### config.mk
export PLATFORM = ihp-sg13g2
export DESIGN_NAME = fetch_stage
export DESIGN_NICKNAME = d
export VERILOG_FILES = /design/src/rtl/fetch_stage_pkg.sv /design/src/rtl/fetch_stage_pc_register.sv /design/src/rtl/fetch_stage.sv
export SDC_FILE = /design/constraint.sdc
export NUM_CORES = 1
export LEC_CHECK = 0
export BUFFER_PORTS_ARGS = -buffer_cell sg13g2_buf_2
export CAP_MARGIN = 20
export CORE_ASPECT_RATIO = 0.6
export CORE_MARGIN = 20
export CORE_UTILIZATION = 55
export DETAILED_ROUTE_END_ITERATION = 10
export PLACE_DENSITY = 0.88
export SLEW_MARGIN = 20
export SYNTH_ARGS = -nofsm -noshare
export SYNTH_HDL_FRONTEND = slang
export SYNTH_SLANG_ARGS = --single-unit
export TNS_END_PERCENT = 1
### constraint.sdc
create_clock -name i_Clock -period 3.9 [get_ports i_Clock]
set_clock_uncertainty 0.15 [all_clocks]
set_input_delay 0.78 -clock i_Clock [delete_from_list [all_inputs] [get_ports i_Clock]]
set_output_delay 0.78 -clock i_Clock [all_outputs]
set_load 0.01 [all_outputs]
### src/rtl/fetch_stage_pkg.sv
`default_nettype none
// ============================================================================
// Module   : fetch_stage_pkg
// Purpose  : Shared core definitions for the instruction-fetch stage.
//            - NOP_INST         : canonical bubble instruction (addi x0,x0,0)
//            - INST_BYTES       : byte stride between sequential instructions
//            - fetch_state_e    : fetch sequencer states
//            - ifid_op_e        : per-cycle action on the IF/ID register
//            - is_word_aligned  : instruction-alignment test on address bits
// Revision : 1.0 - initial release
// ============================================================================
package fetch_stage_pkg;

  localparam logic [31:0] NOP_INST   = 32'h0000_0013;
  localparam int unsigned INST_BYTES = 4;

  typedef enum logic [1:0] {
    ST_START = 2'd0,
    ST_RUN   = 2'd1,
    ST_HALT  = 2'd2
  } fetch_state_e;

  typedef enum logic [1:0] {
    IFID_HOLD    = 2'd0,
    IFID_CAPTURE = 2'd1,
    IFID_BUBBLE  = 2'd2
  } ifid_op_e;

  function automatic logic is_word_aligned(input logic [1:0] low_bits);
    return (low_bits == 2'b00);
  endfunction

endpackage
`default_nettype wire

### src/rtl/fetch_stage_pc_register.sv
`default_nettype none
// ============================================================================
// Module   : pc_register
// Purpose  : Program counter with its next-PC mux. Load has priority over
//            advance; with neither asserted the PC holds. Sequential
//            advance wraps modulo 2^ADDR_WIDTH.
// Ports    : i_Clock    - clock, rising edge
//            i_Reset    - asynchronous active-high reset (PC <= RESET_ADDR)
//            i_Load     - load i_LoadAddr into the PC
//            i_Advance  - step the PC by one instruction
//            i_LoadAddr - redirect address
//            o_Pc       - current PC
// Revision : 1.0 - initial release
// ============================================================================
module pc_register
  import fetch_stage_pkg::*;
#(
  parameter int                    ADDR_WIDTH = 32,
  parameter logic [ADDR_WIDTH-1:0] RESET_ADDR = '0
) (
  input  logic                  i_Clock,
  input  logic                  i_Reset,
  input  logic                  i_Load,
  input  logic                  i_Advance,
  input  logic [ADDR_WIDTH-1:0] i_LoadAddr,
  output logic [ADDR_WIDTH-1:0] o_Pc
);

  localparam logic [ADDR_WIDTH-1:0] c_PC_STEP = ADDR_WIDTH'(INST_BYTES);

  logic [ADDR_WIDTH-1:0] r_Pc;
  logic [ADDR_WIDTH-1:0] w_PcNext;

  always_comb begin
    w_PcNext = r_Pc;
    if (i_Load) begin
      w_PcNext = i_LoadAddr;
    end else if (i_Advance) begin
      // Natural overflow of the adder gives the silent wrap to 0.
      w_PcNext = r_Pc + c_PC_STEP;
    end
  end

  always_ff @(posedge i_Clock or posedge i_Reset) begin
    if (i_Reset) begin
      r_Pc <= RESET_ADDR;
    end else begin
      r_Pc <= w_PcNext;
    end
  end

  assign o_Pc = r_Pc;

endmodule
`default_nettype wire

### src/rtl/fetch_stage.sv
`default_nettype none
// ============================================================================
// Module   : fetch_stage
// Purpose  : Single-cycle instruction fetch from a combinational instruction
//            memory into the IF/ID pipeline register. A START cycle follows
//            reset, then RUN fetches sequentially, honouring stall, flush
//            and branch redirect. A branch to a non-word-aligned target
//            raises a sticky fault and parks the stage in HALT until reset.
// Ports    : i_Clock        - clock, rising edge
//            i_Reset        - asynchronous active-high reset
//            o_MemAddr      - instruction memory address (= PC)
//            i_MemData      - instruction word at o_MemAddr, same cycle
//            i_Stall        - hold PC and IF/ID
//            i_Flush        - replace IF/ID contents with a bubble
//            i_BranchTaken  - redirect PC to i_BranchTarget
//            i_BranchTarget - redirect address
//            o_Inst         - IF/ID instruction
//            o_PC           - IF/ID PC of o_Inst
//            o_Valid        - o_Inst/o_PC hold a real instruction
//            o_Fault        - sticky misaligned-branch-target fault
// Revision : 1.0 - initial release
// ============================================================================
module fetch_stage
  import fetch_stage_pkg::*;
#(
  parameter int                    DATA_WIDTH = 32,
  parameter int                    ADDR_WIDTH = 32,
  parameter logic [ADDR_WIDTH-1:0] RESET_ADDR = '0
) (
  input  logic                  i_Clock,
  input  logic                  i_Reset,
  output logic [ADDR_WIDTH-1:0] o_MemAddr,
  input  logic [DATA_WIDTH-1:0] i_MemData,
  input  logic                  i_Stall,
  input  logic                  i_Flush,
  input  logic                  i_BranchTaken,
  input  logic [ADDR_WIDTH-1:0] i_BranchTarget,
  output logic [DATA_WIDTH-1:0] o_Inst,
  output logic [ADDR_WIDTH-1:0] o_PC,
  output logic                  o_Valid,
  output logic                  o_Fault
);

  localparam logic [DATA_WIDTH-1:0] c_NOP = DATA_WIDTH'(NOP_INST);

  fetch_state_e          r_State;
  fetch_state_e          w_StateNext;
  ifid_op_e              w_IfidOp;
  logic                  w_PcLoad;
  logic                  w_PcAdvance;
  logic                  w_SetFault;
  logic [ADDR_WIDTH-1:0] w_Pc;

  logic [DATA_WIDTH-1:0] r_Inst;
  logic [ADDR_WIDTH-1:0] r_IfPc;
  logic                  r_Valid;
  logic                  r_Fault;

  // --------------------------------------------------------------------------
  // Program counter
  // --------------------------------------------------------------------------
  pc_register #(
    .ADDR_WIDTH (ADDR_WIDTH),
    .RESET_ADDR (RESET_ADDR)
  ) u_pc_register (
    .i_Clock    (i_Clock),
    .i_Reset    (i_Reset),
    .i_Load     (w_PcLoad),
    .i_Advance  (w_PcAdvance),
    .i_LoadAddr (i_BranchTarget),
    .o_Pc       (w_Pc)
  );

  assign o_MemAddr = w_Pc;

  // --------------------------------------------------------------------------
  // Fetch sequencer: state register
  // --------------------------------------------------------------------------
  always_ff @(posedge i_Clock or posedge i_Reset) begin
    if (i_Reset) begin
      r_State <= ST_START;
    end else begin
      r_State <= w_StateNext;
    end
  end

  // --------------------------------------------------------------------------
  // Fetch sequencer: next state and datapath controls
  // --------------------------------------------------------------------------
  always_comb begin
    w_StateNext = r_State;
    w_PcLoad    = 1'b0;
    w_PcAdvance = 1'b0;
    w_SetFault  = 1'b0;
    w_IfidOp    = IFID_HOLD;

    case (r_State)
      // One idle cycle after reset; inputs are not acted upon here.
      ST_START: begin
        w_StateNext = ST_RUN;
      end

      ST_RUN: begin
        if (i_BranchTaken) begin
          // Branch overrides stall; the wrong-path word is never captured.
          w_IfidOp = IFID_BUBBLE;
          if (is_word_aligned(i_BranchTarget[1:0])) begin
            w_PcLoad = 1'b1;
          end else begin
            w_SetFault  = 1'b1;
            w_StateNext = ST_HALT;
          end
        end else begin
          w_PcAdvance = !i_Stall;
          if (i_Flush) begin
            w_IfidOp = IFID_BUBBLE;
          end else if (!i_Stall) begin
            w_IfidOp = IFID_CAPTURE;
          end
        end
      end

      // Keep re-asserting the bubble so IF/ID stays empty while parked.
      ST_HALT: begin
        w_IfidOp = IFID_BUBBLE;
      end

      // Unreachable encoding: park safely rather than fetch garbage.
      default: begin
        w_StateNext = ST_HALT;
        w_IfidOp    = IFID_BUBBLE;
      end
    endcase
  end

  // --------------------------------------------------------------------------
  // IF/ID pipeline register. o_PC is left untouched by a bubble.
  // --------------------------------------------------------------------------
  always_ff @(posedge i_Clock or posedge i_Reset) begin
    if (i_Reset) begin
      r_Inst  <= c_NOP;
      r_IfPc  <= '0;
      r_Valid <= 1'b0;
    end else begin
      case (w_IfidOp)
        IFID_CAPTURE: begin
          r_Inst  <= i_MemData;
          r_IfPc  <= w_Pc;
          r_Valid <= 1'b1;
        end
        IFID_BUBBLE: begin
          r_Inst  <= c_NOP;
          r_Valid <= 1'b0;
        end
        default: begin
          r_Inst  <= r_Inst;
          r_IfPc  <= r_IfPc;
          r_Valid <= r_Valid;
        end
      endcase
    end
  end

  // Sticky until reset.
  always_ff @(posedge i_Clock or posedge i_Reset) begin
    if (i_Reset) begin
      r_Fault <= 1'b0;
    end else if (w_SetFault) begin
      r_Fault <= 1'b1;
    end
  end

  assign o_Inst  = r_Inst;
  assign o_PC    = r_IfPc;
  assign o_Valid = r_Valid;
  assign o_Fault = r_Fault;

endmodule
`default_nettype wire

### After elaboration in Yosys (flattened, before gate mapping)

Index checks and enable logic that the tools add are counted.

| cells by class | value |
|---|---|
| $add $sub $neg | 1 |
| equality and inequality tests | 6 |
| multiplexer cells | 19 |
| bitwise gates (word level) | 1 |
| reduce and logical (&&, ||, !) cells | 6 |

Operators with widths:

| operator | number |
|---|---|
| 32-bit 2-to-1 mux | 2 |
| 32-bit one-hot mux with 2 select lines | 1 |
| 32-bit by 3-bit adder with 32-bit output, second input constant | 1 |
| 1-bit 2-to-1 mux | 9 |
| 2-bit 2-to-1 mux | 4 |
| 2-bit one-hot mux with 3 select lines | 1 |
| 2-bit by 1-bit == test with 1-bit output, second input constant | 2 |
| 2-bit == test, second input constant | 2 |
| 2-bit logical NOT | 2 |
| 2-bit != test, second input constant | 2 |
| 2-bit one-hot mux with 2 select lines | 1 |
| 2-bit nonzero test | 2 |
| 3-bit AND reduction | 1 |
| 1-bit one-hot mux with 2 select lines | 1 |
| 1-bit logical NOT | 1 |
| 1-bit inverter | 1 |

| word-level totals | value |
|---|---|
| register bits after elaboration | 100 |
| input bits | 69 |
| output and inout port bits | 98 |
| word-level logic and storage cells | 39 |

### Longest topological paths before layout

Gate-level depths: netlist of run 1.

| logic depth | value |
|---|---|
| depth in word-level cells | 6 |
| gate-level depth with buffers | 7 |

### Modules after synthesis

A second synthesis of run 1 with hierarchy kept.

| unflattened totals | value |
|---|---|
| cells, all modules | 413 |
| area, all modules | 8,175.6 sq um |

By module, submodules not included:

| module | instances | cells each | area each (sq um) | seq. area each (sq um) |
|---|---|---|---|---|
| fetch_stage | 1 | 233 | 5,109.4 | 3,331.2 |
| pc_register | 1 | 180 | 3,066.3 | 1,567.6 |

### Worst setup path after synthesis of run 1

OpenSTA, ideal clock, no wires.

| timing | value |
|---|---|
| path kind | in2reg |
| start | in i_BranchTaken |
| end | reg r_IfPc[10] (netlist: o_PC[10]) |
| library setup time | 0.123 ns |
| arrival | 1.595 ns |
| setup slack | 2.032 ns |
| stages on the path | 7 |
| cells stage by stage | nor2_1 -> and2_1 -> buf_4 -> nand2b_1 -> buf_1 -> buf_2 -> mux2_2 |

| between the ends | value |
|---|---|
| cells in the longest elaborated chain, start to end | 3 |

Ends and longest elaborated chain:

| what | line | source |
|---|---|---|
| start, declared | fetch_stage.sv:36 | `input logic i_BranchTaken,` |
| 2-bit 2-to-1 mux | fetch_stage.sv:104 | `if (i_BranchTaken) begin` |
| 2-bit one-hot mux with 2 select lines | fetch_stage.sv:97 | `case (r_State)` |
| 2-bit by 1-bit == test with 1-bit output | fetch_stage.sv:145 | `case (w_IfidOp)` |
| end signal, assigned | fetch_stage.sv:148 | `r_IfPc <= w_Pc;` |
| end signal, assigned | fetch_stage.sv:157 | `r_IfPc <= r_IfPc;` |
| end, declared | fetch_stage.sv:55 | `logic [ADDR_WIDTH-1:0] r_IfPc;` |

No other way between the ends.
A chain may end at the register's enable or synchronous reset.

### Worst setup path in the final report of run 1

| timing | value |
|---|---|
| start | in i_BranchTaken |
| end | reg r_Inst[29] (netlist: o_Inst[29]) |

| between the ends | value |
|---|---|
| cells in the longest elaborated chain, start to end | 4 |

Ends and longest elaborated chain:

| what | line | source |
|---|---|---|
| 2-bit 2-to-1 mux * | fetch_stage.sv:104 |  |
| 2-bit one-hot mux with 2 select lines * | fetch_stage.sv:97 |  |
| 2-bit == test / 2-bit by 1-bit == test with 1-bit output (equally long branches) | fetch_stage.sv:145 |  |
| 32-bit one-hot mux with 2 select lines / 2-bit nonzero test (equally long branches) | n/a |  |
| end signal, assigned | fetch_stage.sv:147 | `r_Inst <= i_MemData;` |
| end signal, assigned | fetch_stage.sv:152 | `r_Inst <= c_NOP;` |
| end signal, assigned | fetch_stage.sv:156 | `r_Inst <= r_Inst;` |
| end, declared | fetch_stage.sv:54 | `logic [DATA_WIDTH-1:0] r_Inst;` |

Mark *: on every way between the ends. The rest lies on a longest branch, timed or not.

==> qor.txt, run 1 <==
STATUS
----------------------------------------------------------------------------------------------------
Status ................................................................................ finished, violations left
Violated checks ....................................................................... max-fanout violations

FLOORPLANNING
----------------------------------------------------------------------------------------------------
Starting Density ......................................................................        0.592
Well tap count ........................................................................            0
Die area ..............................................................................  26100 sq um
Die height ............................................................................       133 um
Core region area ......................................................................  13500 sq um
Top-level I/O count ...................................................................          167
Cell Rows .............................................................................           23
Die Width .............................................................................       195 um

WORST SETUP PATH
----------------------------------------------------------------------------------------------------
Crit-path max cell delay ..............................................................      0.30 ns
Largest fanout on the critical path ...................................................            8
CP endpoint kind ......................................................................         flop
Crit path arrival time ................................................................      2.14 ns
CP required ...........................................................................      3.92 ns
Buf/Inv on CP .........................................................................            4
Flop2flop setup slack .................................................................      2.11 ns
Crit-path leading delay family ........................................................ simple AND/OR/NAND/NOR gates
CP startpoint kind .................................................................... primary input
Startpoint of the most critical register-to-register path .............................   r_State[0]
Path depth of the worst reg2reg path ..................................................            7
R2r endpoint ..........................................................................   o_Inst[29]
Classification of the worst setup path ................................................ primary input to flop
CP max stage cell .....................................................................       nor2_1
Cell-by-cell listing of the critical path ............................................. buf_2 -> nor2_1 -> nand2_1 -> nor2_1 -> buf_1 -> buf_1 -> a22oi_1 -> inv_1

CLOCKING
----------------------------------------------------------------------------------------------------
H-tree level count ....................................................................            4
Clock latency at the later pin of the worst-skew pair .................................      0.29 ns
Number of hold buffers added after CTS ................................................            0
CTS-repair resized insts ..............................................................            0
Number of setup buffers added after CTS ...............................................            0
Clock-pin slew reported for the worst setup and hold paths after clock tree synthesis .      0.03 ns
CTS sink cnt ..........................................................................           96
Cts bufs inserted .....................................................................           17
TritonCTS clock tree ..................................................................         done
Maximum number of buffers from clock root to sink .....................................            2
Clock root buffer .....................................................................        buf_8

DETAILED ROUTING
----------------------------------------------------------------------------------------------------
Via count .............................................................................         3799
Number of nets with antenna violations after detailed routing .........................            0
DR pass1 iterations ...................................................................            4
Routed WL .............................................................................     19400 um
Mean routed wirelength per cell .......................................................      31.4 um
Number of DRC markers after the initial detailed-route iteration ......................          164
Via density per instance ..............................................................         6.17
Remaining routing DRC violations ......................................................            0

LOGIC SYNTHESIS
----------------------------------------------------------------------------------------------------
Post-synthesis average cell area ......................................................   18.9 sq um
Cell types with the largest area share after synthesis ................................ dfrbpq_1 59%, mux2_1 7.1%, a22oi_1 4.9%
Top cell types by occurrence after synthesis .......................................... 96 x dfrbpq_1, 41 x inv_1, 36 x a22oi_1, 36 x nand2_1, 31 x mux2_1
Share of the synthesized area in the top cell type ....................................        0.590
Prevailing post-synth register cell ...................................................     dfrbpq_1
Number of distinct standard cells referenced by the synthesized netlist ...............           31
Warning count from the yosys run ......................................................            1
Most instantiated library cell after synthesis ........................................     dfrbpq_1
Share of synthesized area occupied by flip-flops and latches ..........................        0.590
Post-synthesis cell count .............................................................          423
Cell area after synthesis .............................................................   7980 sq um
Leading area contributor after synthesis ..............................................     dfrbpq_1
Register bit count reported by yosys ..................................................           96

GLOBAL ROUTE
----------------------------------------------------------------------------------------------------
Antenna violations before repair ......................................................            0
Via count of the first global-routing pass ............................................         3856
Metal2 routing resource usage after global routing ....................................        0.228
Overflow after GRT ....................................................................            0
GR peak layer .........................................................................       Metal2
Global-route wire length before repair ................................................     28700 um
Grt Metal3 use ........................................................................        0.169
All-Layer GR Usage ....................................................................       0.0977
Routing usage on Metal4 ...............................................................            0
Largest net degree at the start of global routing .....................................           17

FINAL LAYOUT
----------------------------------------------------------------------------------------------------
Nets ..................................................................................          687
Fill cells ............................................................................          558
Area overhead of the layout relative to synthesis .....................................        28.4%
Proportion of layout cells with a drive suffix above 1 ................................        0.297
Final std cells w/o fill ..............................................................          616
Antenna diode count ...................................................................            0

STA
----------------------------------------------------------------------------------------------------
Number of slew-limit violations in the final report ...................................            0
Setup slack after layout ..............................................................      1.79 ns
Setup TNS after final layout ..........................................................         0 ns
Final setup viols .....................................................................            0
Max frequency .........................................................................      473 MHz
Minimum clock period ..................................................................      2.11 ns
Worst-case headroom to the max-slew limit .............................................        0.853
Setup repair after global routing missed its margin ...................................           no
Slew at the pin closest to its max-slew limit .........................................     0.369 ns
Fraction of the cycle the final worst path needs ......................................        0.542
Pins over their fanout limit ..........................................................            1
Total count of hold-check failures in the final report ................................            0

PLACED DESIGN
----------------------------------------------------------------------------------------------------
Count of input and output buffers .....................................................          162
Worst slack, placed ...................................................................      1.53 ns
Final weighted congestion of routability-driven global placement ......................        0.631
Number of cells in the design after placement .........................................          599
Detail Placement HPWL .................................................................     15500 um

PWR
----------------------------------------------------------------------------------------------------
Worst-case vdd ir drop ................................................................      2.73 mV
Leak pwr ..............................................................................       281 nW
Cell Pwr Density ......................................................................  270 nW/um^2

HOLD PATH
----------------------------------------------------------------------------------------------------
Worst hold path cell count ............................................................            1
Hold Path End .........................................................................      o_Fault
Hold_sp ...............................................................................      o_Fault
Worst Hold Class ...................................................................... flop to flop

JOB
----------------------------------------------------------------------------------------------------
Max cap viols .........................................................................            0

[per-stage QoR]
step                total power, mW   util  area [sq um]  hold slack [ns]
global placement               1.86  0.704          9490            0.126
finish                         2.77  0.760         10200            0.140
CTS                            2.78  0.760         10200            0.136
floorplan                      1.71      -          8000            0.113
detailed placement             1.88  0.704          9490            0.130
global route                   2.85  0.760         10200            0.145
[cells in the final DEF (no fill, tap or decap), types with 7 or more instances in the layout]
cell / Yosys / routed
nand2_1: 36 / 36
nand4_1: 10 / 10
mux2_1: 31 / 31
dfrbpq_1: 96 / 96
nor4_1: 8 / 8
nand3_1: 21 / 21
xnor2_1: 12 / 12
o21ai_1: 30 / 30
and2_1: 9 / 9
nor2_1: 15 / 15
buf_2: 6 / 162
nor3_1: 10 / 10
buf_16: 0 / 16
a21oi_1: 9 / 9
buf_1: 17 / 40
a21o_1: 7 / 7
inv_1: 41 / 41
a22oi_1: 36 / 36
[kinds of logic (layout without fill, tap and decap cells)]
kind of cell           Yosys count  count (layout)  synth area share
other                            1               4          0.000910
AO/OA/AOI/OAI                   82              82             0.104
XOR/XNOR                        13              13            0.0237
buffers and inverters           70             260            0.0612
multiplexers                    32              32            0.0730
AND/OR/NAND/NOR                129             129             0.147
flip-flops                      96              96             0.590
[flip-flops by register name, summed over array words and instances (netlist names)]
| name | cells |
|---|---|
| r_State | 2 |
| o_Fault | 1 |
| u_pc_register.o_Pc | 30 |
| o_Valid | 1 |
| o_Inst | 32 |
| o_PC | 30 |
[worst reg2reg max path: cells and delay by family, from the launching register on]
| kind | cells | stage delay, ns |
|---|---|---|
| compound gates | 1 | 0.11 |
| buf+inv | 3 | 0.49 |
| simple gates | 3 | 0.70 |
| flops | 1 | 0.22 |
[layer usage]
metal / wire, um / share of wire
Metal2: 9410 / 0.49
Metal3: 9410 / 0.49
Metal4: 541 / 0.028
Metal5: 6 / 0.00031
[power breakdown]
group	total [mW]	internal [mW]	switching, mW
registers	1.59	1.50	0.0996
logic	0.276	0.134	0.143
clock network	0.896	0.613	0.283
[area by class of cell]
| class | count | area [sq um] | area share |
|---|---|---|---|
| timing repair buffer | 202 | 1760 | 0.172 |
| clock buffer | 17 | 749 | 0.0731 |
| inverter | 41 | 223 | 0.0218 |
| sequential | 96 | 4700 | 0.459 |
| tie | 4 | 29.0 | 0.00283 |
| multi-input combinational | 256 | 2780 | 0.271 |
[worst max path at each step]
| stage | start | end | slack (ns) | depth (start not counted) |
|---|---|---|---|---|
| 2_1_floorplan | i_Reset | o_Fault | 1.11 | 1 |
| 4_1_cts | i_BranchTaken | o_Inst[26] | 1.84 | 8 |
| 3_3_place_gp | i_BranchTaken | o_Inst[26] | 1.60 | 8 |
| 5_1_grt | i_BranchTaken | o_Inst[25] | 1.67 | 8 |
| 6_report | i_BranchTaken | o_Inst[29] | 1.79 | 8 |
| 3_5_place_dp | i_BranchTaken | o_Inst[26] | 1.53 | 8 |
No activity file was read; power rests on OpenSTA's default activity.
==> run 2, diff against run 1 <==
ABC_AREA = 1   (was unset)
CORE_UTILIZATION = 45   (was 55)
PLACE_DENSITY = 0.77   (was 0.88)
clock period = 1.86 ns   (was 3.9 ns; I/O delays follow)
==> run 2 against run 1 <==
The flow finishes with violations (max-fanout violations, negative setup slack). Critical endpoint is now u_pc_register.o_Pc[31]. First-iteration DRC count increased by 7.9%. Design area increased by 1.8%. Worst hold slack got worse by 0.069 ns. Critical path depth increased by 9. Global-route usage decreased by 1.2 points. Largest cell class unchanged. Sequential power increased by 130%. Die area increased by 14%. Critical path type is now flop to flop.
==> qor.txt, run 2 <==
LOGIC SYNTHESIS
----------------------------------------------------------------------------------------------------
Register bit count reported by yosys ..................................................           96   unchanged
Warning count from the yosys run ......................................................            1   unchanged
Cell types with the largest area share after synthesis ................................ dfrbpq_1 61%, nand2_1 5.7%, o21ai_1 5.5%
Most instantiated library cell after synthesis ........................................     dfrbpq_1
Number of distinct standard cells referenced by the synthesized netlist ...............           23   -26%
Post-synthesis cell count .............................................................          459   +8.5%
Prevailing post-synth register cell ...................................................     dfrbpq_1
Cell area after synthesis .............................................................   7760 sq um   -2.7%
Share of the synthesized area in the top cell type ....................................        0.606   +0.0165
Post-synthesis average cell area ......................................................   16.9 sq um   -10%
Top cell types by occurrence after synthesis .......................................... 96 x dfrbpq_1, 67 x inv_1, 61 x nand2_1
Leading area contributor after synthesis ..............................................     dfrbpq_1
Share of synthesized area occupied by flip-flops and latches ..........................        0.606   +0.0165

WORST SETUP PATH
----------------------------------------------------------------------------------------------------
Largest fanout on the critical path ...................................................            4   -4
CP required ...........................................................................      1.88 ns   -2.04 ns
Classification of the worst setup path ................................................ flop to flop
Cell-by-cell listing of the critical path ............................................. nand2_2 -> nor3_2 -> nand4_1 -> buf_2 -> nor3_2 -> nand4_1 -> nor3_2 -> nand4_1 -> nor3_2 -> nand4_1 -> nor3_2 -> nand3_1 -> nor3_2 -> nand2_2 -> nand2_2 -> nand3_1 -> nand2_1
CP max stage cell .....................................................................     dfrbpq_1
Most repeated library cell on the critical path .......................................       nor3_2
Crit-path leading delay family ........................................................ simple AND/OR/NAND/NOR gates
CP endpoint kind ......................................................................         flop
Crit-path max cell delay ..............................................................      0.19 ns   -0.11 ns
Crit path arrival time ................................................................      2.26 ns   +0.12 ns
Startpoint of the most critical register-to-register path ............................. u_pc_register.o_Pc[2]
CP startpoint kind ....................................................................         flop
Start point of the critical path ...................................................... u_pc_register.o_Pc[2]
Buf/Inv on CP .........................................................................            1   -3

FINAL LAYOUT
----------------------------------------------------------------------------------------------------
Area overhead of the layout relative to synthesis .....................................        34.4%
Nets ..................................................................................          764   +11%
Commonest cells after routing, fill and taps aside .................................... 173 x buf_2, 95 x dfrbpq_1, 66 x inv_1, 63 x buf_1, 61 x nand2_1
Final std cells w/o fill ..............................................................          693   +13%
Proportion of layout cells with a drive suffix above 1 ................................        0.299   +0.00162
Utilization of the core after routing .................................................        0.628   -0.132
Antenna diode count ...................................................................            0   unchanged
Flip-flop count of the largest register, all copies and words added ...................           32   unchanged
Commonest non-fill, non-tap cell in the layout ........................................        buf_2
Fill cells ............................................................................          858   +54%

DETAILED ROUTING
----------------------------------------------------------------------------------------------------
Number of DRC markers after the initial detailed-route iteration ......................          177   +7.9%
Via count .............................................................................         3952   +4.0%
DR pass1 iterations ...................................................................            4   unchanged
Number of nets with antenna violations after detailed routing .........................            0   unchanged
Via density per instance ..............................................................         5.70   -7.5%
Mean routed wirelength per cell .......................................................      28.0 um   -11%
Routed WL .............................................................................     19400 um   +0.13%
Remaining routing DRC violations ......................................................            0   unchanged

CLOCKING
----------------------------------------------------------------------------------------------------
Maximum number of buffers from clock root to sink .....................................            2   unchanged
Cts bufs inserted .....................................................................           17   unchanged
H-tree level count ....................................................................            4   unchanged
Number of hold buffers added after CTS ................................................            0   unchanged
Clock root buffer .....................................................................        buf_8
TritonCTS clock tree ..................................................................         done
CTS sink cnt ..........................................................................           96   unchanged
Clock latency at the later pin of the worst-skew pair .................................      0.29 ns   about the same
Clock-pin slew reported for the worst setup and hold paths after clock tree synthesis .      0.03 ns   about the same

FLOORPLANNING
----------------------------------------------------------------------------------------------------
Die area ..............................................................................  29700 sq um   +14%
Starting Density ......................................................................        0.467   -0.125
Die Width .............................................................................       210 um   +7.2%
Top-level I/O count ...................................................................          167   unchanged
Core region area ......................................................................  16600 sq um   +23%
Die height ............................................................................       142 um   +6.3%
Well tap count ........................................................................            0   unchanged
Cell Rows .............................................................................           26   +13%

STA
----------------------------------------------------------------------------------------------------
Max frequency .........................................................................      446 MHz
Pins over their fanout limit ..........................................................            1   unchanged
Setup slack after layout ..............................................................    -0.380 ns   -2.17 ns
Minimum clock period ..................................................................      2.24 ns
Worst hold slack across all endpoints .................................................    0.0705 ns   -0.0694 ns
Number of slew-limit violations in the final report ...................................            0   unchanged
Fraction of the cycle the final worst path needs ......................................         1.20
Final setup viols .....................................................................            8   +8
Total count of hold-check failures in the final report ................................            0   unchanged
Worst-case headroom to the max-slew limit .............................................        0.781   -0.0717
Setup repair after global routing missed its margin ...................................          yes
Slew at the pin closest to its max-slew limit .........................................     0.549 ns   +0.180 ns

GLOBAL ROUTE
----------------------------------------------------------------------------------------------------
All-Layer GR Usage ....................................................................       0.0859   -0.0119
Largest net degree at the start of global routing .....................................           17   unchanged
Global-route wire length before repair ................................................     28900 um   +0.53%
Antenna violations before repair ......................................................            0   unchanged
Overflow after GRT ....................................................................            0   unchanged
Via count of the first global-routing pass ............................................         4228   +9.6%

PLACED DESIGN
----------------------------------------------------------------------------------------------------
Final weighted congestion of routability-driven global placement ......................        0.566   -10%
Number of cells in the design after placement .........................................          676   +13%
Detail Placement HPWL .................................................................     15900 um   +2.6%
Count of input and output buffers .....................................................          162   unchanged

PWR
----------------------------------------------------------------------------------------------------
Leak pwr ..............................................................................       457 nW   +63%
Worst-case vdd ir drop ................................................................      8.69 mV   +220%
Cell Pwr Density ......................................................................  649 nW/um^2   +140%
Post-layout total power ...............................................................      6.77 mW   +140%

HOLD PATH
----------------------------------------------------------------------------------------------------
Worst Hold Class ...................................................................... primary input to flop
Hold_sp ............................................................................... i_MemData[4]

JOB
----------------------------------------------------------------------------------------------------
Max cap viols .........................................................................            0   unchanged

STATUS
----------------------------------------------------------------------------------------------------
Status ................................................................................ finished, violations left
Violated checks ....................................................................... max-fanout violations, negative setup slack

-- run 2: logic make-up (layout without fill, tap and decap cells) --
logic type,after synthesis,in the layout,synth area share
buffers and inverters,94,325,0.0744
flip-flops,96,96,0.606
XOR/XNOR,7,7,0.0131
AND/OR/NAND/NOR,140,140,0.148
other,1,4,0.000935
multiplexers,7,7,0.0166
AO/OA/AOI/OAI,114,114,0.141
-- run 2: final timing paths --
| path | to | cells after the start | slack (ns) |
|---|---|---|---|
| max | u_pc_register.o_Pc[31] | 17 | -0.38 |
| min | o_Inst[4] | 2 | 0.07 |
| max reg2reg | u_pc_register.o_Pc[31] | 17 | -0.38 |
| min reg2reg | o_Fault | 1 | 0.13 |
| max in group asynchronous | o_PC[3] | 4 | 0.78 |
| min in group asynchronous | u_pc_register.o_Pc[29] | 2 | 0.31 |
-- run 2: power breakdown --
part           switching (mW)  internal [mW]
logic                   0.708          0.547
clock network           0.606           1.29
registers               0.206           3.42
-- run 2: layout make-up --
cell class	count	area, sq um	area share
Sequential cell	96	4700	0.451
Multi-Input combinational cell	268	2470	0.237
Timing Repair Buffer	240	2100	0.202
Clock buffer	17	749	0.0718
Inverter	68	374	0.0358
Tie cell	4	29.0	0.00278
-- run 2: what timing repair did --
item                       4_1_cts  5_1_grt
resized for setup                2        0
setup endpoints to repair        9       12
setup buffers                    0        0
-- run 2: per-stage QoR --
| stage | area, sq um | TNS, ns | worst slack (ns) |
|---|---|---|---|
| finish | 10400 | -2.09 | -0.380 |
| global route | 10400 | -4.65 | -0.671 |
| CTS | 10400 | -2.43 | -0.423 |
| detailed placement | 9680 | -2.32 | -0.418 |
| global placement | 9680 | -1.68 | -0.337 |
| floorplan | 7780 | -54.46 | -0.695 |
-- run 2: layer usage --
layer / global-route usage / routed length (um) / up-vias
Metal5: 0 / 0 / -
Metal4: 0 / 262 / 0
Metal3: 0.146 / 9030 / 66
Metal2: 0.204 / 10100 / 1846
Metal1: - / - / 2040
==> run 3, diff against run 2 <==
CORE_UTILIZATION = 46   (was 45)
SYNTH_HIERARCHICAL = 1   (was unset)
==> run 3 against run 2 <==
The flow still finishes with violations (max-fanout violations, negative setup slack). First-iteration DRC count is 27% higher. Largest power group unchanged. Clock-buffer cell count stayed put. Maximum frequency is 2.1% lower. Largest cell class unchanged.
==> qor.txt, run 3 <==
LOGIC SYNTHESIS
----------------------------------------------------------------------------------------------------
Register bit count reported by yosys ..................................................          100   +4.2%
Share of the synthesized area in the top cell type ....................................        0.585   -0.0214
Post-synthesis average cell area ......................................................   16.8 sq um   -0.68%
Post-synthesis cell count .............................................................          499   +8.7%
Share of synthesized area occupied by flip-flops and latches ..........................        0.585   -0.0214
Prevailing post-synth register cell ...................................................     dfrbpq_1
Top cell types by occurrence after synthesis .......................................... 100 x dfrbpq_1, 92 x nand2_1, 67 x nand3_1
Number of distinct standard cells referenced by the synthesized netlist ...............           25   +8.7%
Warning count from the yosys run ......................................................            4   +3
Cell types with the largest area share after synthesis ................................ dfrbpq_1 58%, nand2_1 8.0%, nand3_1 7.3%
Most instantiated library cell after synthesis ........................................     dfrbpq_1
Leading area contributor after synthesis ..............................................     dfrbpq_1
Cell area after synthesis .............................................................   8380 sq um   +8.0%
Post-Syn Nets .........................................................................          568

FLOORPLANNING
----------------------------------------------------------------------------------------------------
Die area ..............................................................................  31000 sq um   +4.3%
Cell Rows .............................................................................           26   unchanged
Die height ............................................................................       145 um   +2.0%
Starting Density ......................................................................        0.491   +0.0233
Well tap count ........................................................................            0   unchanged
Die Width .............................................................................       214 um   +2.2%
Core region area ......................................................................  17100 sq um   +2.8%
Top-level I/O count ...................................................................          167   unchanged

CLOCKING
----------------------------------------------------------------------------------------------------
CTS sink cnt ..........................................................................          100   +4.2%
Cts bufs inserted .....................................................................           17   unchanged
Clock-pin slew reported for the worst setup and hold paths after clock tree synthesis .      0.03 ns   about the same
Maximum number of buffers from clock root to sink .....................................            2   unchanged
H-tree level count ....................................................................            4   unchanged
Clock root buffer .....................................................................        buf_8
Number of hold buffers added after CTS ................................................            0   unchanged
TritonCTS clock tree ..................................................................         done
Clock latency at the later pin of the worst-skew pair .................................      0.29 ns   about the same

FINAL LAYOUT
----------------------------------------------------------------------------------------------------
Commonest cells after routing, fill and taps aside .................................... 174 x buf_2, 100 x dfrbpq_1, 96 x buf_1, 91 x nand2_1
Proportion of layout cells with a drive suffix above 1 ................................        0.262   -0.0364
Fill cells ............................................................................          876   +2.1%
Commonest non-fill, non-tap cell in the layout ........................................        buf_2
Nets ..................................................................................          829   +8.5%
FF/Latch Area .........................................................................   4900 sq um   +4.1%
Final std cells w/o fill ..............................................................          770   +11%
Final design area excluding fillers ...................................................  11200 sq um   +7.2%
Multi-input gate area .................................................................   2850 sq um   +15%
Antenna diode count ...................................................................            0   unchanged
Area overhead of the layout relative to synthesis .....................................        33.4%

GLOBAL ROUTE
----------------------------------------------------------------------------------------------------
Grt Metal3 use ........................................................................        0.148   +0.00129
Routing usage on Metal4 ...............................................................            0   unchanged
Largest net degree at the start of global routing .....................................           17   unchanged
Via count of the first global-routing pass ............................................         4504   +6.5%
Antenna violations before repair ......................................................            0   unchanged
Overflow after GRT ....................................................................            0   unchanged
GR peak layer .........................................................................       Metal2
Global-route wire length before repair ................................................     31700 um   +9.8%
All-Layer GR Usage ....................................................................       0.0894   +0.00351
Metal2 routing resource usage after global routing ....................................        0.217   +0.0120

WORST SETUP PATH
----------------------------------------------------------------------------------------------------
CP startpoint kind ....................................................................         flop
Classification of the worst setup path ................................................ flop to flop
CP required ...........................................................................      1.89 ns   about the same
Path depth of the worst reg2reg path ..................................................           16   -1
R2r endpoint .......................................................................... u_pc_register/o_Pc[30]
Startpoint of the most critical register-to-register path ............................. u_pc_register/o_Pc[3]
Start point of the critical path ...................................................... u_pc_register/o_Pc[3]
Flop2flop setup slack .................................................................     -0.43 ns   -0.05 ns
CP endpoint kind ......................................................................         flop
Crit path arrival time ................................................................      2.31 ns   +0.05 ns
Largest fanout on the critical path ...................................................            6   +2

DETAILED ROUTING
----------------------------------------------------------------------------------------------------
Routed WL .............................................................................     20900 um   +7.9%
Number of DRC markers after the initial detailed-route iteration ......................          225   +27%
Number of nets with antenna violations after detailed routing .........................            0   unchanged
Via count .............................................................................         4333   +9.6%
Via density per instance ..............................................................         5.63   -1.3%
Mean routed wirelength per cell .......................................................      27.2 um   -2.9%
DR pass1 iterations ...................................................................            4   unchanged
Remaining routing DRC violations ......................................................            0   unchanged

PLACED DESIGN
----------------------------------------------------------------------------------------------------
Worst slack, placed ...................................................................    -0.501 ns   -0.0837 ns
Final weighted congestion of routability-driven global placement ......................        0.546   -3.5%
Number of cells in the design after placement .........................................          734   +8.6%
Detail Placement HPWL .................................................................     17000 um   +6.9%
Placement Cell Area ...................................................................  10300 sq um   +6.5%
Count of input and output buffers .....................................................          166   +2.5%

JOB
----------------------------------------------------------------------------------------------------
Max cap viols .........................................................................            0   unchanged

PWR
----------------------------------------------------------------------------------------------------
Worst-case vdd ir drop ................................................................      8.05 mV   -7.4%
Cell Pwr Density ......................................................................  610 nW/um^2   -6.1%
Leak pwr ..............................................................................       438 nW   -4.2%

STA
----------------------------------------------------------------------------------------------------
Worst-case headroom to the max-slew limit .............................................        0.901   +0.120
Setup slack after layout ..............................................................    -0.428 ns   -0.0474 ns
Setup TNS after final layout ..........................................................     -2.97 ns   -0.872 ns
Final setup viols .....................................................................           10   +2
Fraction of the cycle the final worst path needs ......................................         1.23   +0.0255
Total count of hold-check failures in the final report ................................            0   unchanged
Slew at the pin closest to its max-slew limit .........................................     0.249 ns   -0.300 ns
Setup repair after global routing missed its margin ...................................          yes
Number of slew-limit violations in the final report ...................................            0   unchanged
Minimum clock period ..................................................................      2.29 ns   +0.0474 ns
Max frequency .........................................................................      437 MHz   -2.1%
Pins over their fanout limit ..........................................................            1   unchanged

HOLD PATH
----------------------------------------------------------------------------------------------------
Worst hold path cell count ............................................................            3   +1
Hold_sp ............................................................................... i_MemData[11]
Hold Path End .........................................................................   o_Inst[11]
Worst Hold Class ...................................................................... primary input to flop

STATUS
----------------------------------------------------------------------------------------------------
Violated checks ....................................................................... max-fanout violations, negative setup slack
Status ................................................................................ finished, violations left

[run 3: changes by cell type after synthesis, sizes merged, moves of 6 or more]
cell   change
a21oi     -33
inv       -11
nand2     +28
nand3     +51
nor2      -24
nor2b      +6
o21ai     +12
[run 3: layout make-up]
class                           count  share of cell area
Inverter                           57              0.0281
Multi-Input combinational cell    312               0.255
Sequential cell                   100               0.438
Clock inverter                     12             0.00584
Timing Repair Buffer              272               0.206
Clock buffer                       17              0.0670
[run 3: report_power, final]
part / internal, mW / switching (mW) / total [mW]
sequential: 3.46 / 0.209 / 3.67
clock: 1.31 / 0.650 / 1.96
combinational: 0.521 / 0.670 / 1.19
[run 3: worst max path at each step]
stage,end
floorplan,u_pc_register/o_Pc[31]
global placement,u_pc_register/o_Pc[31]
detailed placement,u_pc_register/o_Pc[31]
CTS,u_pc_register/o_Pc[31]
global route,u_pc_register/o_Pc[31]
finish,u_pc_register/o_Pc[30]
[run 3: metrics by stage]
step / util / total power [mW] / hold slack, ns
after floorplan: - / 4.25 / 0.122
after global placement: 0.603 / 4.83 / 0.124
after detailed placement: 0.603 / 4.89 / 0.131
after CTS: 0.653 / 6.86 / 0.0753
after global routing: 0.655 / 7.08 / 0.0882
final: 0.655 / 6.81 / 0.103
[run 3: logic make-up (layout without fill, tap and decap cells)]
logic type,count (synthesis),after routing,share of synthesized area
buf+inv,87,358,0.0758
xor+xnor,12,12,0.0208
compound gates,92,92,0.106
mux,2,2,0.00433
flops,100,100,0.585
simple gates,206,206,0.208
[run 3: repair_timing]
action,CTS,global route
setup endpoints to repair,11,14
setup buffers,4,3
pin swaps,2,3
gates resized for setup,1,1
[run 3: critical path, stage by stage, from the launching register on]
cell and delay (ns):
dfrbpq_1 0.18, nand3_1 0.12, nor3_2 0.13, nand4_1 0.11, buf_2 0.11, nor3_2 0.09, nand4_1 0.16, nor3_2 0.11
nand4_1 0.16, nor3_2 0.13, nand4_1 0.12, buf_2 0.12, nor3_2 0.15, nand3_1 0.15, buf_1 0.10, nand3_1 0.04
nand2_1 0.05
[run 3: metal layers]
layer / up-vias / routed length, um
Metal1: 2278 / -
Metal2: 1952 / 10900
Metal3: 101 / 9440
Metal4: 2 / 575
Metal5: - / 6
